### config.mk
export PLATFORM = ihp-sg13g2
export DESIGN_NAME = noc_packetizer_flat
export DESIGN_NICKNAME = d
export VERILOG_FILES = /design/src/rtl/noc_packetizer_if.sv /design/src/rtl/noc_packetizer.sv /design/src/flat_wrapper.sv
export SDC_FILE = /design/constraint.sdc
export NUM_CORES = 1
export LEC_CHECK = 0
export ABC_CLOCK_PERIOD_IN_PS = 2540
export BUFFER_PORTS_ARGS = -buffer_cell sg13g2_buf_2
export CORE_MARGIN = 24
export CORE_UTILIZATION = 40
export CTS_CLUSTER_SIZE = 4
export DETAILED_ROUTE_END_ITERATION = 7
export GPL_ROUTABILITY_DRIVEN = 0
export PLACE_DENSITY = 0.69
export SLEW_MARGIN = 40
export SYNTH_ARGS = -nofsm -noshare
export SYNTH_HDL_FRONTEND = slang
export SYNTH_SLANG_ARGS = --single-unit
### constraint.sdc
create_clock -name i_clk -period 2.54 [get_ports i_clk]
set_clock_uncertainty 0.05 [all_clocks]
set_input_delay 0.381 -clock i_clk [delete_from_list [all_inputs] [get_ports i_clk]]
set_output_delay 0.381 -clock i_clk [all_outputs]
set_load 0.005 [all_outputs]
### src/rtl/noc_packetizer_if.sv
// PE-side payload stream and switch-side flit stream of the noc_packetizer.
interface noc_packetizer_if #(
   parameter int unsigned DataWidth = 32,
   parameter int unsigned DestWidth = 2
);
   logic [DataWidth-1:0] i_pe_data;
   logic                 i_pe_data_valid;
   logic [DestWidth-1:0] i_pe_dest;
   logic                 i_pe_last;
   logic                 o_pe_data_ready;
   logic [DataWidth-1:0] o_noc_data;
   logic                 o_noc_data_valid;
   logic                 i_noc_data_ready;
   logic                 o_trunc;
   logic                 o_busy;

   modport master (
      output i_pe_data, i_pe_data_valid, i_pe_dest, i_pe_last, i_noc_data_ready,
      input  o_pe_data_ready, o_noc_data, o_noc_data_valid, o_trunc, o_busy
   );

   modport slave (
      input  i_pe_data, i_pe_data_valid, i_pe_dest, i_pe_last, i_noc_data_ready,
      output o_pe_data_ready, o_noc_data, o_noc_data_valid, o_trunc, o_busy
   );
endinterface

### src/rtl/noc_packetizer.sv
// Ingress NI: buffers one PE payload burst, then emits a header flit plus payload flits.
// Define PKT_SEQ_EN to carry an 8-bit packet sequence number in header bits [15:8].
module noc_packetizer #(
   parameter int unsigned DataWidth = 32,
   parameter int unsigned DestWidth = 2,
   parameter int unsigned FifoDepth = 8,
   parameter int unsigned SrcId     = 0
) (
   input logic i_clk,
   input logic i_reset,
   noc_packetizer_if.slave bus
);
   localparam int unsigned AddrWidth  = $clog2(FifoDepth);
   localparam int unsigned CountWidth = $clog2(FifoDepth + 1);

   typedef enum logic [1:0] {COLLECT, HEADER, PAYLOAD} state_t;

   state_t                state;
   logic [1:0]            rst_sync;
   logic                  run;
   logic [DataWidth-1:0]  mem [FifoDepth];
   logic [CountWidth-1:0] count;
   logic [CountWidth-1:0] count_inc;
   logic [AddrWidth-1:0]  rd_ptr;
   logic [DestWidth-1:0]  dest_q;
   logic [DestWidth-1:0]  hdr_dest;
   logic [DataWidth-1:0]  header;
   logic [7:0]            seq;
   logic                  pe_accept;
   logic                  noc_hs;
   logic                  closing;

   // Reset asserts asynchronously but the FSM only starts two clocks after release.
   always_ff @(posedge i_clk or negedge i_reset) begin
      if (!i_reset) rst_sync <= '0;
      else          rst_sync <= {rst_sync[0], 1'b1};
   end
   assign run = rst_sync[1];

   assign bus.o_pe_data_ready = run && (state == COLLECT);

   always_comb begin
      pe_accept = bus.i_pe_data_valid && bus.o_pe_data_ready;
      noc_hs    = bus.o_noc_data_valid && bus.i_noc_data_ready;
      count_inc = count + 1'b1;
      closing   = pe_accept && (bus.i_pe_last || count_inc == CountWidth'(FifoDepth));
      hdr_dest  = (count == '0) ? bus.i_pe_dest : dest_q;
      header    = '0;
      header[DataWidth-1 -: DestWidth]             = hdr_dest;
      header[DataWidth-1-DestWidth -: DestWidth]   = DestWidth'(SrcId);
      header[7:0]                                  = 8'(count_inc);
      header[15:8]                                 = seq;
   end

   always_ff @(posedge i_clk) begin
      if (pe_accept) mem[count[AddrWidth-1:0]] <= bus.i_pe_data;
   end

   // During PAYLOAD, count holds the number of flits still to send including the one presented.
   always_ff @(posedge i_clk or negedge i_reset) begin
      if (!i_reset) begin
         state                <= COLLECT;
         count                <= '0;
         rd_ptr               <= '0;
         dest_q               <= '0;
         bus.o_noc_data       <= '0;
         bus.o_noc_data_valid <= 1'b0;
         bus.o_trunc          <= 1'b0;
         bus.o_busy           <= 1'b0;
      end else if (run) begin
         bus.o_trunc <= 1'b0;
         unique case (state)
            COLLECT: begin
               if (pe_accept) begin
                  count <= count_inc;
                  if (count == '0) dest_q <= bus.i_pe_dest;
                  if (closing) begin
                     state                <= HEADER;
                     bus.o_noc_data       <= header;
                     bus.o_noc_data_valid <= 1'b1;
                     bus.o_busy           <= 1'b1;
                     bus.o_trunc          <= !bus.i_pe_last;
                  end
               end
            end
            HEADER: begin
               if (noc_hs) begin
                  state          <= PAYLOAD;
                  bus.o_noc_data <= mem[rd_ptr];
                  rd_ptr         <= rd_ptr + 1'b1;
               end
            end
            PAYLOAD: begin
               if (noc_hs) begin
                  if (count == CountWidth'(1)) begin
                     state                <= COLLECT;
                     bus.o_noc_data_valid <= 1'b0;
                     bus.o_busy           <= 1'b0;
                     count                <= '0;
                     rd_ptr               <= '0;
                  end else begin
                     bus.o_noc_data <= mem[rd_ptr];
                     rd_ptr         <= rd_ptr + 1'b1;
                     count          <= count - 1'b1;
                  end
               end
            end
            default: state <= COLLECT;
         endcase
      end
   end

`ifdef PKT_SEQ_EN
   always_ff @(posedge i_clk or negedge i_reset) begin
      if (!i_reset)                               seq <= '0;
      else if (run && state == HEADER && noc_hs)  seq <= seq + 1'b1;
   end
`else
   assign seq = '0;
`endif
endmodule

### src/flat_wrapper.sv
// flat-port wrapper written by rule: the top's interface ports become plain ports
module noc_packetizer_flat 
#(
   parameter int unsigned DataWidth = 32,
   parameter int unsigned DestWidth = 2,
   parameter int unsigned FifoDepth = 8,
   parameter int unsigned SrcId     = 0
)
  (i_clk, i_reset, bus_i_pe_data, bus_i_pe_data_valid, bus_i_pe_dest, bus_i_pe_last, bus_i_noc_data_ready, bus_o_pe_data_ready, bus_o_noc_data, bus_o_noc_data_valid, bus_o_trunc, bus_o_busy);
  noc_packetizer_if #(.DataWidth(DataWidth), .DestWidth(DestWidth)) bus_i ();
  input logic i_clk;
  input logic i_reset;
  input wire logic [$bits(bus_i.i_pe_data)-1:0] bus_i_pe_data;
  input wire logic [$bits(bus_i.i_pe_data_valid)-1:0] bus_i_pe_data_valid;
  input wire logic [$bits(bus_i.i_pe_dest)-1:0] bus_i_pe_dest;
  input wire logic [$bits(bus_i.i_pe_last)-1:0] bus_i_pe_last;
  input wire logic [$bits(bus_i.i_noc_data_ready)-1:0] bus_i_noc_data_ready;
  output wire logic [$bits(bus_i.o_pe_data_ready)-1:0] bus_o_pe_data_ready;
  output wire logic [$bits(bus_i.o_noc_data)-1:0] bus_o_noc_data;
  output wire logic [$bits(bus_i.o_noc_data_valid)-1:0] bus_o_noc_data_valid;
  output wire logic [$bits(bus_i.o_trunc)-1:0] bus_o_trunc;
  output wire logic [$bits(bus_i.o_busy)-1:0] bus_o_busy;
  assign bus_i.i_pe_data = bus_i_pe_data;
  assign bus_i.i_pe_data_valid = bus_i_pe_data_valid;
  assign bus_i.i_pe_dest = bus_i_pe_dest;
  assign bus_i.i_pe_last = bus_i_pe_last;
  assign bus_i.i_noc_data_ready = bus_i_noc_data_ready;
  assign bus_o_pe_data_ready = bus_i.o_pe_data_ready;
  assign bus_o_noc_data = bus_i.o_noc_data;
  assign bus_o_noc_data_valid = bus_i.o_noc_data_valid;
  assign bus_o_trunc = bus_i.o_trunc;
  assign bus_o_busy = bus_i.o_busy;
  noc_packetizer #(.DataWidth(DataWidth), .DestWidth(DestWidth), .FifoDepth(FifoDepth), .SrcId(SrcId)) u_core (.i_clk(i_clk), .i_reset(i_reset), .bus(bus_i));
endmodule
==> out/results.ini, run 1 <==
[cells_and_area]
syn2layout_area_growth_pct = 26.32
final_net_count = 1398
drive_above_1_share_pct = 14.39
final_common_cell = dfrbpq_1
antenna_cells = 0
layout_common_cells = dfrbpq_1 (303), mux2_1 (269), tiehi (257)
post-route-util_pct = 51.60

[timing]
min_period_ns = 2.049
slew_viol_final = 0
slew_headroom_pct = 76.48
whs_ns = 0.09029
drv_fanout = 1
setup_tns_ns = 0
rsz0062_at_grt = no
setup_violations = 0
fin_crit_sh_pct = 80.67
final_hold_viol_count = 0
max_freq_mhz = 488.0
tightestPinTransition_ns = 0.5897

[floorplanning]
tap_cells = 0
dieArea_um2 = 89100
fp-row-count = 65
die_x_um = 298.5
start_util_pct = 40.85
core_um2 = 61440
ios = 75
die_y_um = 298.5

[route]
ant_nets = 0
routed-via-count = 8086
drt-initial-drc-count = 317
drt_wl_total_um = 44640
drcViolationCount = 0
viasPerCell = 5.937
routedWlPerCell_um = 32.78
first_pass_iters = 4

[setup_path]
cp_slowest_stage_delay_ns = 0.48
cp_slowest_cell = a221oi_1
cp-start-kind = flip-flop
crit_type = flip-flop to flip-flop
required_ns = 2.74
setup.worst_path.end_class = flip-flop
cp_max_fo = 8
cp.arrival_ns = 2.25
path_cells = nand2b_1 > or3_1 > a221oi_1 > buf_1 > buf_1 > o21ai_1 > o21ai_1

[clock_network]
ctsResizeCount = 0
cts_root_buf = buf_8
hold_buffers = 0
clock_latency_ns = 0.40
cts_tree = built
path_clk_slew_ns = 0.02
clockBufferDepth = 3
postCtsSetupBuffers = 0
h-tree-depth = 4
clock_sinks = 303
cts_made_buffers = 93

[global_route]
busiest_layer = Metal2
grt_util_metal3_pct = 11.19
grt.overflow.total = 0
gr-usage-metal4_pct = 0.06715
grt_pass1_wl_um = 68300
grt_usage_pct = 6.643
grt_pass1_vias = 9047
grt_max_degree = 17
antenna_found_initial = 0
grtUsagemetal2_pct = 15.76

[status]
status = finished with violations
violations = fanout limit

[logic_synthesis]
ys_types = 33
ys_ff_latch = 303
yosysSeqAreaShare_pct = 59.14
netlist_instances = 939
yosysWarningCount = 1
syn_area_per_cell_um2 = 26.73
synth.cell_area_um2 = 25100

[pwr]
power_density_nw_per_um2 = 665.3
power.leakage_uw = 2.133
finalPower_uw = 21100
ir_worst_vdd_uv = 6919

[place]
dp.final_hpwl_um = 32200
io_buffers = 74

[job]
max_cap_violations = 0

[hold_path]
holdCritPathClass = input pin to flip-flop

==> area by class of cell <==
class / count / area [um2]
Clock buffer: 97 / 4378
Clock inverter: 1 / 5.443
Fill cell: 3130 / 29740
Inverter: 5 / 27.22
Multi-Input combinational cell: 526 / 9141
Sequential cell: 303 / 14840
Tie cell: 257 / 1865
Timing Repair Buffer: 173 / 1446
==> synth_stat cells <==
| master | count | area [um2] |
|---|---|---|
| a221oi_1 | 1 | 14.52 |
| a21oi_1 | 34 | 308.4 |
| buf_4 | 15 | 217.7 |
| nor2b_2 | 2 | 25.40 |
| and2_1 | 1 | 9.072 |
| nand2_1 | 13 | 94.35 |
| nor2_2 | 4 | 43.55 |
| mux4_1 | 64 | 2439 |
| nand2b_1 | 3 | 27.22 |
| nand3_1 | 8 | 72.58 |
| a21o_1 | 1 | 12.70 |
| dfrbpq_1 | 303 | 14840 |
| tiehi | 1 | 7.258 |
| buf_2 | 27 | 244.9 |
| or3_1 | 1 | 12.70 |
| o21ai_1 | 63 | 571.5 |
| xor2_1 | 4 | 58.06 |
| nor2b_1 | 29 | 263.1 |
| a22oi_1 | 3 | 32.55 |
| nand3b_1 | 2 | 25.40 |
| xnor2_1 | 4 | 58.06 |
| inv_1 | 5 | 27.22 |
| buf_1 | 53 | 384.7 |
| nor4_1 | 2 | 21.77 |
| or2_1 | 3 | 27.22 |
| mux2_1 | 269 | 4881 |
| buf_8 | 8 | 188.7 |
| nand2b_2 | 1 | 14.52 |
| nor3_1 | 1 | 9.072 |
| nor2_1 | 9 | 65.32 |
| nand2_2 | 2 | 21.77 |
| nor3_2 | 2 | 32.66 |
| buf_16 | 1 | 45.36 |
==> registers in the layout, indices dropped and copies added, names as in the netlist <==
| register | count |
|---|---|
| u_core.rst_sync | 2 |
| u_core.dest_q | 2 |
| u_core.bus.o_noc_data_valid | 1 |
| u_core.mem | 256 |
| u_core.bus.o_noc_data | 32 |
| u_core.count | 4 |
| u_core.rd_ptr | 3 |
| u_core.state | 2 |
| u_core.bus.o_trunc | 1 |
==> worst max-delay path, delay by kind of cell, from the launching register on <==
| family | cells | cell delay, ns |
|---|---|---|
| AOI/OAI and AO/OA | 3 | 0.65 |
| buffers and inverters | 2 | 0.59 |
| and+or+nand+nor | 2 | 0.33 |
| DFF | 1 | 0.27 |
==> metrics by stage <==
stage / worst slack, ns / area [um2] / instances
after global placement: 0.5765 / 27320 / 1264
after detailed placement: 0.5468 / 27320 / 1264
after CTS: 0.5304 / 31710 / 1362
after floorplan: 1.156 / 26960 / 1195
final: 0.4909 / 31710 / 1362
after global routing: 0.3310 / 31710 / 1362
==> routing by layer <==
metal   wire length, um  part of all wire, %
Metal2            23490                   53
Metal3            20580                   46
Metal4              570                  1.3
Metal5                0                    0
==> worst paths after layout <==
check | slack, ns | endpoint | cells after the start | from
worst max-delay path | 0.49 | u_core.bus.o_noc_data[11] | 7 | u_core.count[0]
worst min-delay path | 0.09 | u_core.bus.o_trunc | 2 | bus_i_pe_last
worst max register to register | 0.49 | u_core.bus.o_noc_data[11] | 7 | u_core.count[0]
worst min register to register | 0.14 | u_core.rst_sync[1] | 0 | u_core.rst_sync[0]
max in group asynchronous | 1.64 | u_core.bus.o_noc_data[13] | 4 | i_reset
min in group asynchronous | 0.15 | u_core.state[0] | 1 | i_reset
==> cell families (layout without fill, tap and decap cells) <==
| group | after synthesis | after routing | share of synthesized area, % |
|---|---|---|---|
| flops | 303 | 303 | 59.14 |
| simple gates | 83 | 83 | 3.050 |
| buf+inv | 109 | 276 | 4.417 |
| other cells | 1 | 257 | 0.02891 |
| mux | 333 | 333 | 29.16 |
| compound gates | 102 | 102 | 3.744 |
| xor+xnor | 8 | 8 | 0.4626 |
==> where the power goes <==
group	switching (uW)	internal, uW
Clock	1940	5490
Combinational	1420	2080
Sequential	771	9390
Total	4120	17000
(Power assumes the default switching activity.)
==> run 2, diff against run 1 <==
--- a/config.mk
+++ b/config.mk
@@ -5,14 +5,14 @@
 export SDC_FILE = /design/constraint.sdc
 export NUM_CORES = 1
 export LEC_CHECK = 0
-export ABC_CLOCK_PERIOD_IN_PS = 2540
+export ABC_CLOCK_PERIOD_IN_PS = 1800
 export BUFFER_PORTS_ARGS = -buffer_cell sg13g2_buf_2
 export CORE_MARGIN = 24
 export CORE_UTILIZATION = 40
 export CTS_CLUSTER_SIZE = 4
 export DETAILED_ROUTE_END_ITERATION = 7
 export GPL_ROUTABILITY_DRIVEN = 0
-export PLACE_DENSITY = 0.69
+export PLACE_DENSITY = 0.71
 export SLEW_MARGIN = 40
 export SYNTH_ARGS = -nofsm -noshare
 export SYNTH_HDL_FRONTEND = slang
==> constraint.sdc (replaced) <==
create_clock -name i_clk -period 1.8 [get_ports i_clk]
set_clock_uncertainty 0.05 [all_clocks]
set_input_delay 0.27 -clock i_clk [delete_from_list [all_inputs] [get_ports i_clk]]
set_output_delay 0.27 -clock i_clk [all_outputs]
set_load 0.005 [all_outputs]
==> run 2 against run 1 <==
  * The flow still finishes with violations (fanout limit)
  * Final area up 0.92%
  * Clock power up 41%
  * Cell count up 0.51%
  * Worst setup slack worse by 0.32 ns
  * First-iteration DRC count down 15%
  * Via count up 1.1%
  * Sequential power up 41%
  * Utilization up 0.48 points
  * Combinational power up 43%
  * Worst hold slack worse by 0.012 ns
  * Maximum frequency up 26%
  * Flip-flop and latch count unchanged
==> out/results.ini, run 2 (synthesis results as in run 1) <==
[floorplanning]
tap_cells = 0
core_um2 = 61440
die_y_um = 298.5
ios = 75
start_util_pct = 40.85
fp-row-count = 65
dieArea_um2 = 89100
die_x_um = 298.5

[route]
routedWlPerCell_um = 32.16
drt-initial-drc-count = 271
ant_nets = 0
viasPerCell = 5.972
routed-via-count = 8175
drcViolationCount = 0
drt_wl_total_um = 44030
first_pass_iters = 4

[setup_path]
required_ns = 2.02
cp.arrival_ns = 1.85
setup.worst_path.end_class = flip-flop
cp_max_fo = 8
cp-start-kind = flip-flop
crit_type = flip-flop to flip-flop

[place]
placed_cells = 1268
dp.final_hpwl_um = 31870
io_buffers = 74

[cells_and_area]
final_cell_count_no_fill = 1369
final_net_count = 1405
regArea_um2 = 14840
multiInputGateArea_um2 = 9141
drive_above_1_share_pct = 16.80
syn2layout_area_growth_pct = 27.48
largest_register_ffs = 256
antenna_cells = 0
final_common_cell = dfrbpq_1
fill_cells = 3105
layout_common_cells = dfrbpq_1 (303), mux2_1 (269), tiehi (257)

[timing]
fin_crit_sh_pct = 90.47
tightestPinTransition_ns = 0.4249
min_period_ns = 1.628
setup_violations = 0
slew_viol_final = 0
final_hold_viol_count = 0
whs_ns = 0.07843
setup_tns_ns = 0
drv_fanout = 1
slew_headroom_pct = 83.05
max_freq_mhz = 614.1
rsz0062_at_grt = no

[status]
status = finished with violations
violations = fanout limit

[global_route]
grt_pass1_wl_um = 67670
grt_usage_pct = 6.560
antenna_found_initial = 0
grt.overflow.total = 0
grt_pass1_vias = 9273
grt_max_degree = 17

[job]
max_cap_violations = 0

[pwr]
power_density_nw_per_um2 = 932.4
power.leakage_uw = 2.129
finalPower_uw = 29830
ir_worst_vdd_uv = 13380

[clock_network]
postCtsSetupBuffers = 0
clock_sinks = 303
clock_latency_ns = 0.40
path_clk_slew_ns = 0.02
h-tree-depth = 4
clockBufferDepth = 3
cts_made_buffers = 93
cts_tree = built
cts_root_buf = buf_8

[hold_path]
holdCritPathClass = input pin to flip-flop

[run 2: cell types whose count changed in the layout (fill, tap and decap cells not counted), sizes merged]
| cell | previous run | this run |
|---|---|---|
| buf | 270 | 274 |
| dlygate4sd3 | 0 | 3 |
[run 2: metrics by stage]
step | setup slack [ns] | utilization, % | cell area [um2]
2_1_floorplan | 0.4697 | - | 26960
3_3_place_gp | 0.1557 | 44.86 | 27560
3_5_place_dp | 0.1075 | 44.86 | 27560
4_1_cts | 0.08576 | 52.07 | 32000
5_1_grt | 0.02579 | 52.08 | 32000
6_report | 0.1715 | 52.08 | 32000
[run 2: cell type report]
class / count / share of cell area [%]
Sequential cell: 303 / 46.39
Clock buffer: 97 / 13.68
Clock inverter: 1 / 0.01701
Tie cell: 257 / 5.829
Timing Repair Buffer: 180 / 5.432
Inverter: 5 / 0.08505
Multi-Input combinational cell: 526 / 28.57
[run 2: worst max-delay path, cell delays in order, from the launching register on]
cell and delay, ns:
dfrbpq_1 0.23, nand2b_2 0.16, nor3_2 0.20, nor2b_2 0.21, nand3_1 0.12, buf_2 0.17, buf_1 0.20, mux2_1 0.18
[run 2: worst paths after layout]
path / start / to / slack [ns] / depth (start not counted)
min reg2reg: u_core.rst_sync[0] / u_core.rst_sync[1] / 0.14 / 0
max: u_core.state[0] / u_core.mem[1][4] / 0.17 / 7
max reg2reg: u_core.state[0] / u_core.mem[1][4] / 0.17 / 7
max in group asynchronous: i_reset / u_core.bus.o_noc_data[5] / 1.09 / 3
min in group asynchronous: i_reset / u_core.rd_ptr[2] / 0.11 / 1
min: bus_i_pe_data[14] / u_core.mem[5][14] / 0.08 / 2
[run 2: power by group]
part	total, uW	switching, uW	internal (uW)
Clock	10500	2710	7750
Combinational	5020	2020	3000
Sequential	14400	1100	13300
Total	29800	5820	24000
[run 2: layer usage]
metal,wire length [um],vias to the layer above,share of wire (%),global-route usage [%]
Metal4,363,0,0.82,0
Metal5,0,-,0,0
Metal1,-,4330,-,-
Metal2,23070,3780,52,15.49
Metal3,20590,65,47,11.16
[run 2: what timing repair did]
item,in CTS,in global routing
hold buffers,3,0
hold endpoints to repair,3,0
setup endpoints to repair,0,22
gates resized for setup,0,2
==> run 3, diff against run 2 <==
--- a/config.mk
+++ b/config.mk
@@ -12,6 +12,7 @@
 export CTS_CLUSTER_SIZE = 4
 export DETAILED_ROUTE_END_ITERATION = 7
 export GPL_ROUTABILITY_DRIVEN = 0
+export HOLD_SLACK_MARGIN = 0.15
 export PLACE_DENSITY = 0.71
 export SLEW_MARGIN = 40
 export SYNTH_ARGS = -nofsm -noshare
==> run 3 against run 2 <==
  * The flow still finishes with violations (fanout limit)
  * First-iteration DRC count grew 4.4%
  * Highest routed layer unchanged
  * Via count increased by 1.3%
  * Combinational power up 1%
  * Largest cell class unchanged
  * Routed wire length grew 0.51%
  * Critical endpoint is now u_core.bus.o_noc_data[19]
  * Utilization rose by 0.96 points
==> out/results.ini, run 3 (synthesis results as in run 1) <==
[status]
status = finished with violations
violations = fanout limit

[route]
viasPerCell = 5.895
ant_nets = 0
drt-initial-drc-count = 283
drt_wl_total_um = 44260
routed-via-count = 8282
drcViolationCount = 0
metal2_length_um = 23240
dr_wl_metal3_um = 20640
first_pass_iters = 4
wl_metal4_um = 380
routedWlPerCell_um = 31.50

[timing]
drv_fanout = 1
setup_tns_ns = 0
slew_headroom_pct = 82.69
setup_violations = 0
whs_ns = 0.1944
tightestPinTransition_ns = 0.4340
slew_viol_final = 0
fin_crit_sh_pct = 90.23
max_freq_mhz = 615.7
min_period_ns = 1.624
final_hold_viol_count = 0
rsz0062_at_grt = no

[setup_path]
worst_r2r_endpoint = u_core.bus.o_noc_data[19]
crit_type = flip-flop to flip-flop
cp_max_fo = 8
cp.arrival_ns = 1.83
crit_path_start = u_core.state[0]
worstReg2RegStart = u_core.state[0]
cp-start-kind = flip-flop
endpoint = u_core.bus.o_noc_data[19]
required_ns = 2.01
setup.worst_path.end_class = flip-flop
r2r_cells = 6
worst-r2r-setup-slack_ns = 0.18

[floorplanning]
die_y_um = 298.5
start_util_pct = 40.85
tap_cells = 0
ios = 75
die_x_um = 298.5
core_um2 = 61440
dieArea_um2 = 89100
fp-row-count = 65

[pwr]
power_density_nw_per_um2 = 917.1
power.leakage_uw = 2.105
ir_worst_vdd_uv = 13380

[hold_path]
worstHoldStart = bus_i_pe_data_valid
holdCritPathClass = input pin to flip-flop

[clock_network]
cts_made_buffers = 93
cts_tree = built
path_clk_slew_ns = 0.02
cts_root_buf = buf_8
clockBufferDepth = 3
clock_latency_ns = 0.39
clock_sinks = 303
h-tree-depth = 4
postCtsSetupBuffers = 0

[cells_and_area]
fill_cells = 3069
layout_common_cells = dfrbpq_1 (303), mux2_1 (269), tiehi (257)
post-route-util_pct = 53.03
syn2layout_area_growth_pct = 29.82
final_common_cell = dfrbpq_1
drive_above_1_share_pct = 16.37
multiInputGateArea_um2 = 9141
antenna_cells = 0
final_net_count = 1441
largest_register_ffs = 256
regArea_um2 = 14840

[global_route]
grt_pass1_wl_um = 68340
grt_usage_pct = 6.602
grt_max_degree = 17
grt_pass1_vias = 9452
antenna_found_initial = 0
grt.overflow.total = 0

[job]
max_cap_violations = 0

[place]
dp.final_hpwl_um = 31870
io_buffers = 74

-- run 3: cell types whose count changed in the layout (fill, tap and decap cells not counted), sizes merged --
cell,before,now
dlygate4sd3,3,39
-- run 3: timing repair --
| item | CTS | global route |
|---|---|---|
| endpoints found under the hold margin | 263 | 0 |
| endpoints found under the setup margin | 0 | 22 |
| hold buffers | 39 | 0 |
| gates resized for setup | 0 | 2 |
-- run 3: how the worst min path moves through the flow --
stage                                        endpoint  slack, ns  depth (start not counted)
final                                 u_core.state[0]       0.19                          5
after global placement             u_core.rst_sync[1]       0.14                          0
after CTS                             u_core.state[0]       0.15                          5
after global routing      u_core.bus.o_noc_data_valid       0.18                          5
after floorplan                    u_core.rst_sync[1]       0.13                          0
after detailed placement           u_core.rst_sync[1]       0.14                          0
-- run 3: critical path, stage by stage, from the launching register on --
cell      delay [ns]
dfrbpq_1        0.25
nor2b_1         0.20
or2_1           0.17
nand3_1         0.15
or2_1           0.31
buf_1           0.23
o21ai_1         0.13
-- run 3: per-layer routing --
metal,global-route usage [%],share of wire (%),vias up
Metal5,0,0,-
Metal4,0,0.86,0
Metal3,11.21,47,68
Metal2,15.61,53,3821
Metal1,-,-,4393
-- run 3: cell type report --
type / count / area share (%)
Clock buffer: 97 / 13.44
Clock inverter: 1 / 0.01670
Inverter: 5 / 0.08352
Multi-Input combinational cell: 526 / 28.05
Sequential cell: 303 / 45.55
Tie cell: 257 / 5.724
Timing Repair Buffer: 216 / 7.138
-- run 3: where the power goes --
group | switching [uW] | internal (uW) | total (uW)
clock | 2700 | 7750 | 10500
sequential | 1100 | 13300 | 14400
combinational | 2030 | 3050 | 5080
total | 5830 | 24100 | 29900
-- run 3: per-stage QoR --
stage | cells | area (um2) | power, uW | worst slack (ns)
final | 1405 | 32590 | 29890 | 0.1758
after CTS | 1405 | 32580 | 30020 | 0.08576
after global placement | 1268 | 27560 | 19260 | 0.1557
after detailed placement | 1268 | 27560 | 19430 | 0.1075
after floorplan | 1195 | 26960 | 17930 | 0.4697
after global routing | 1405 | 32590 | 30980 | 0.02579
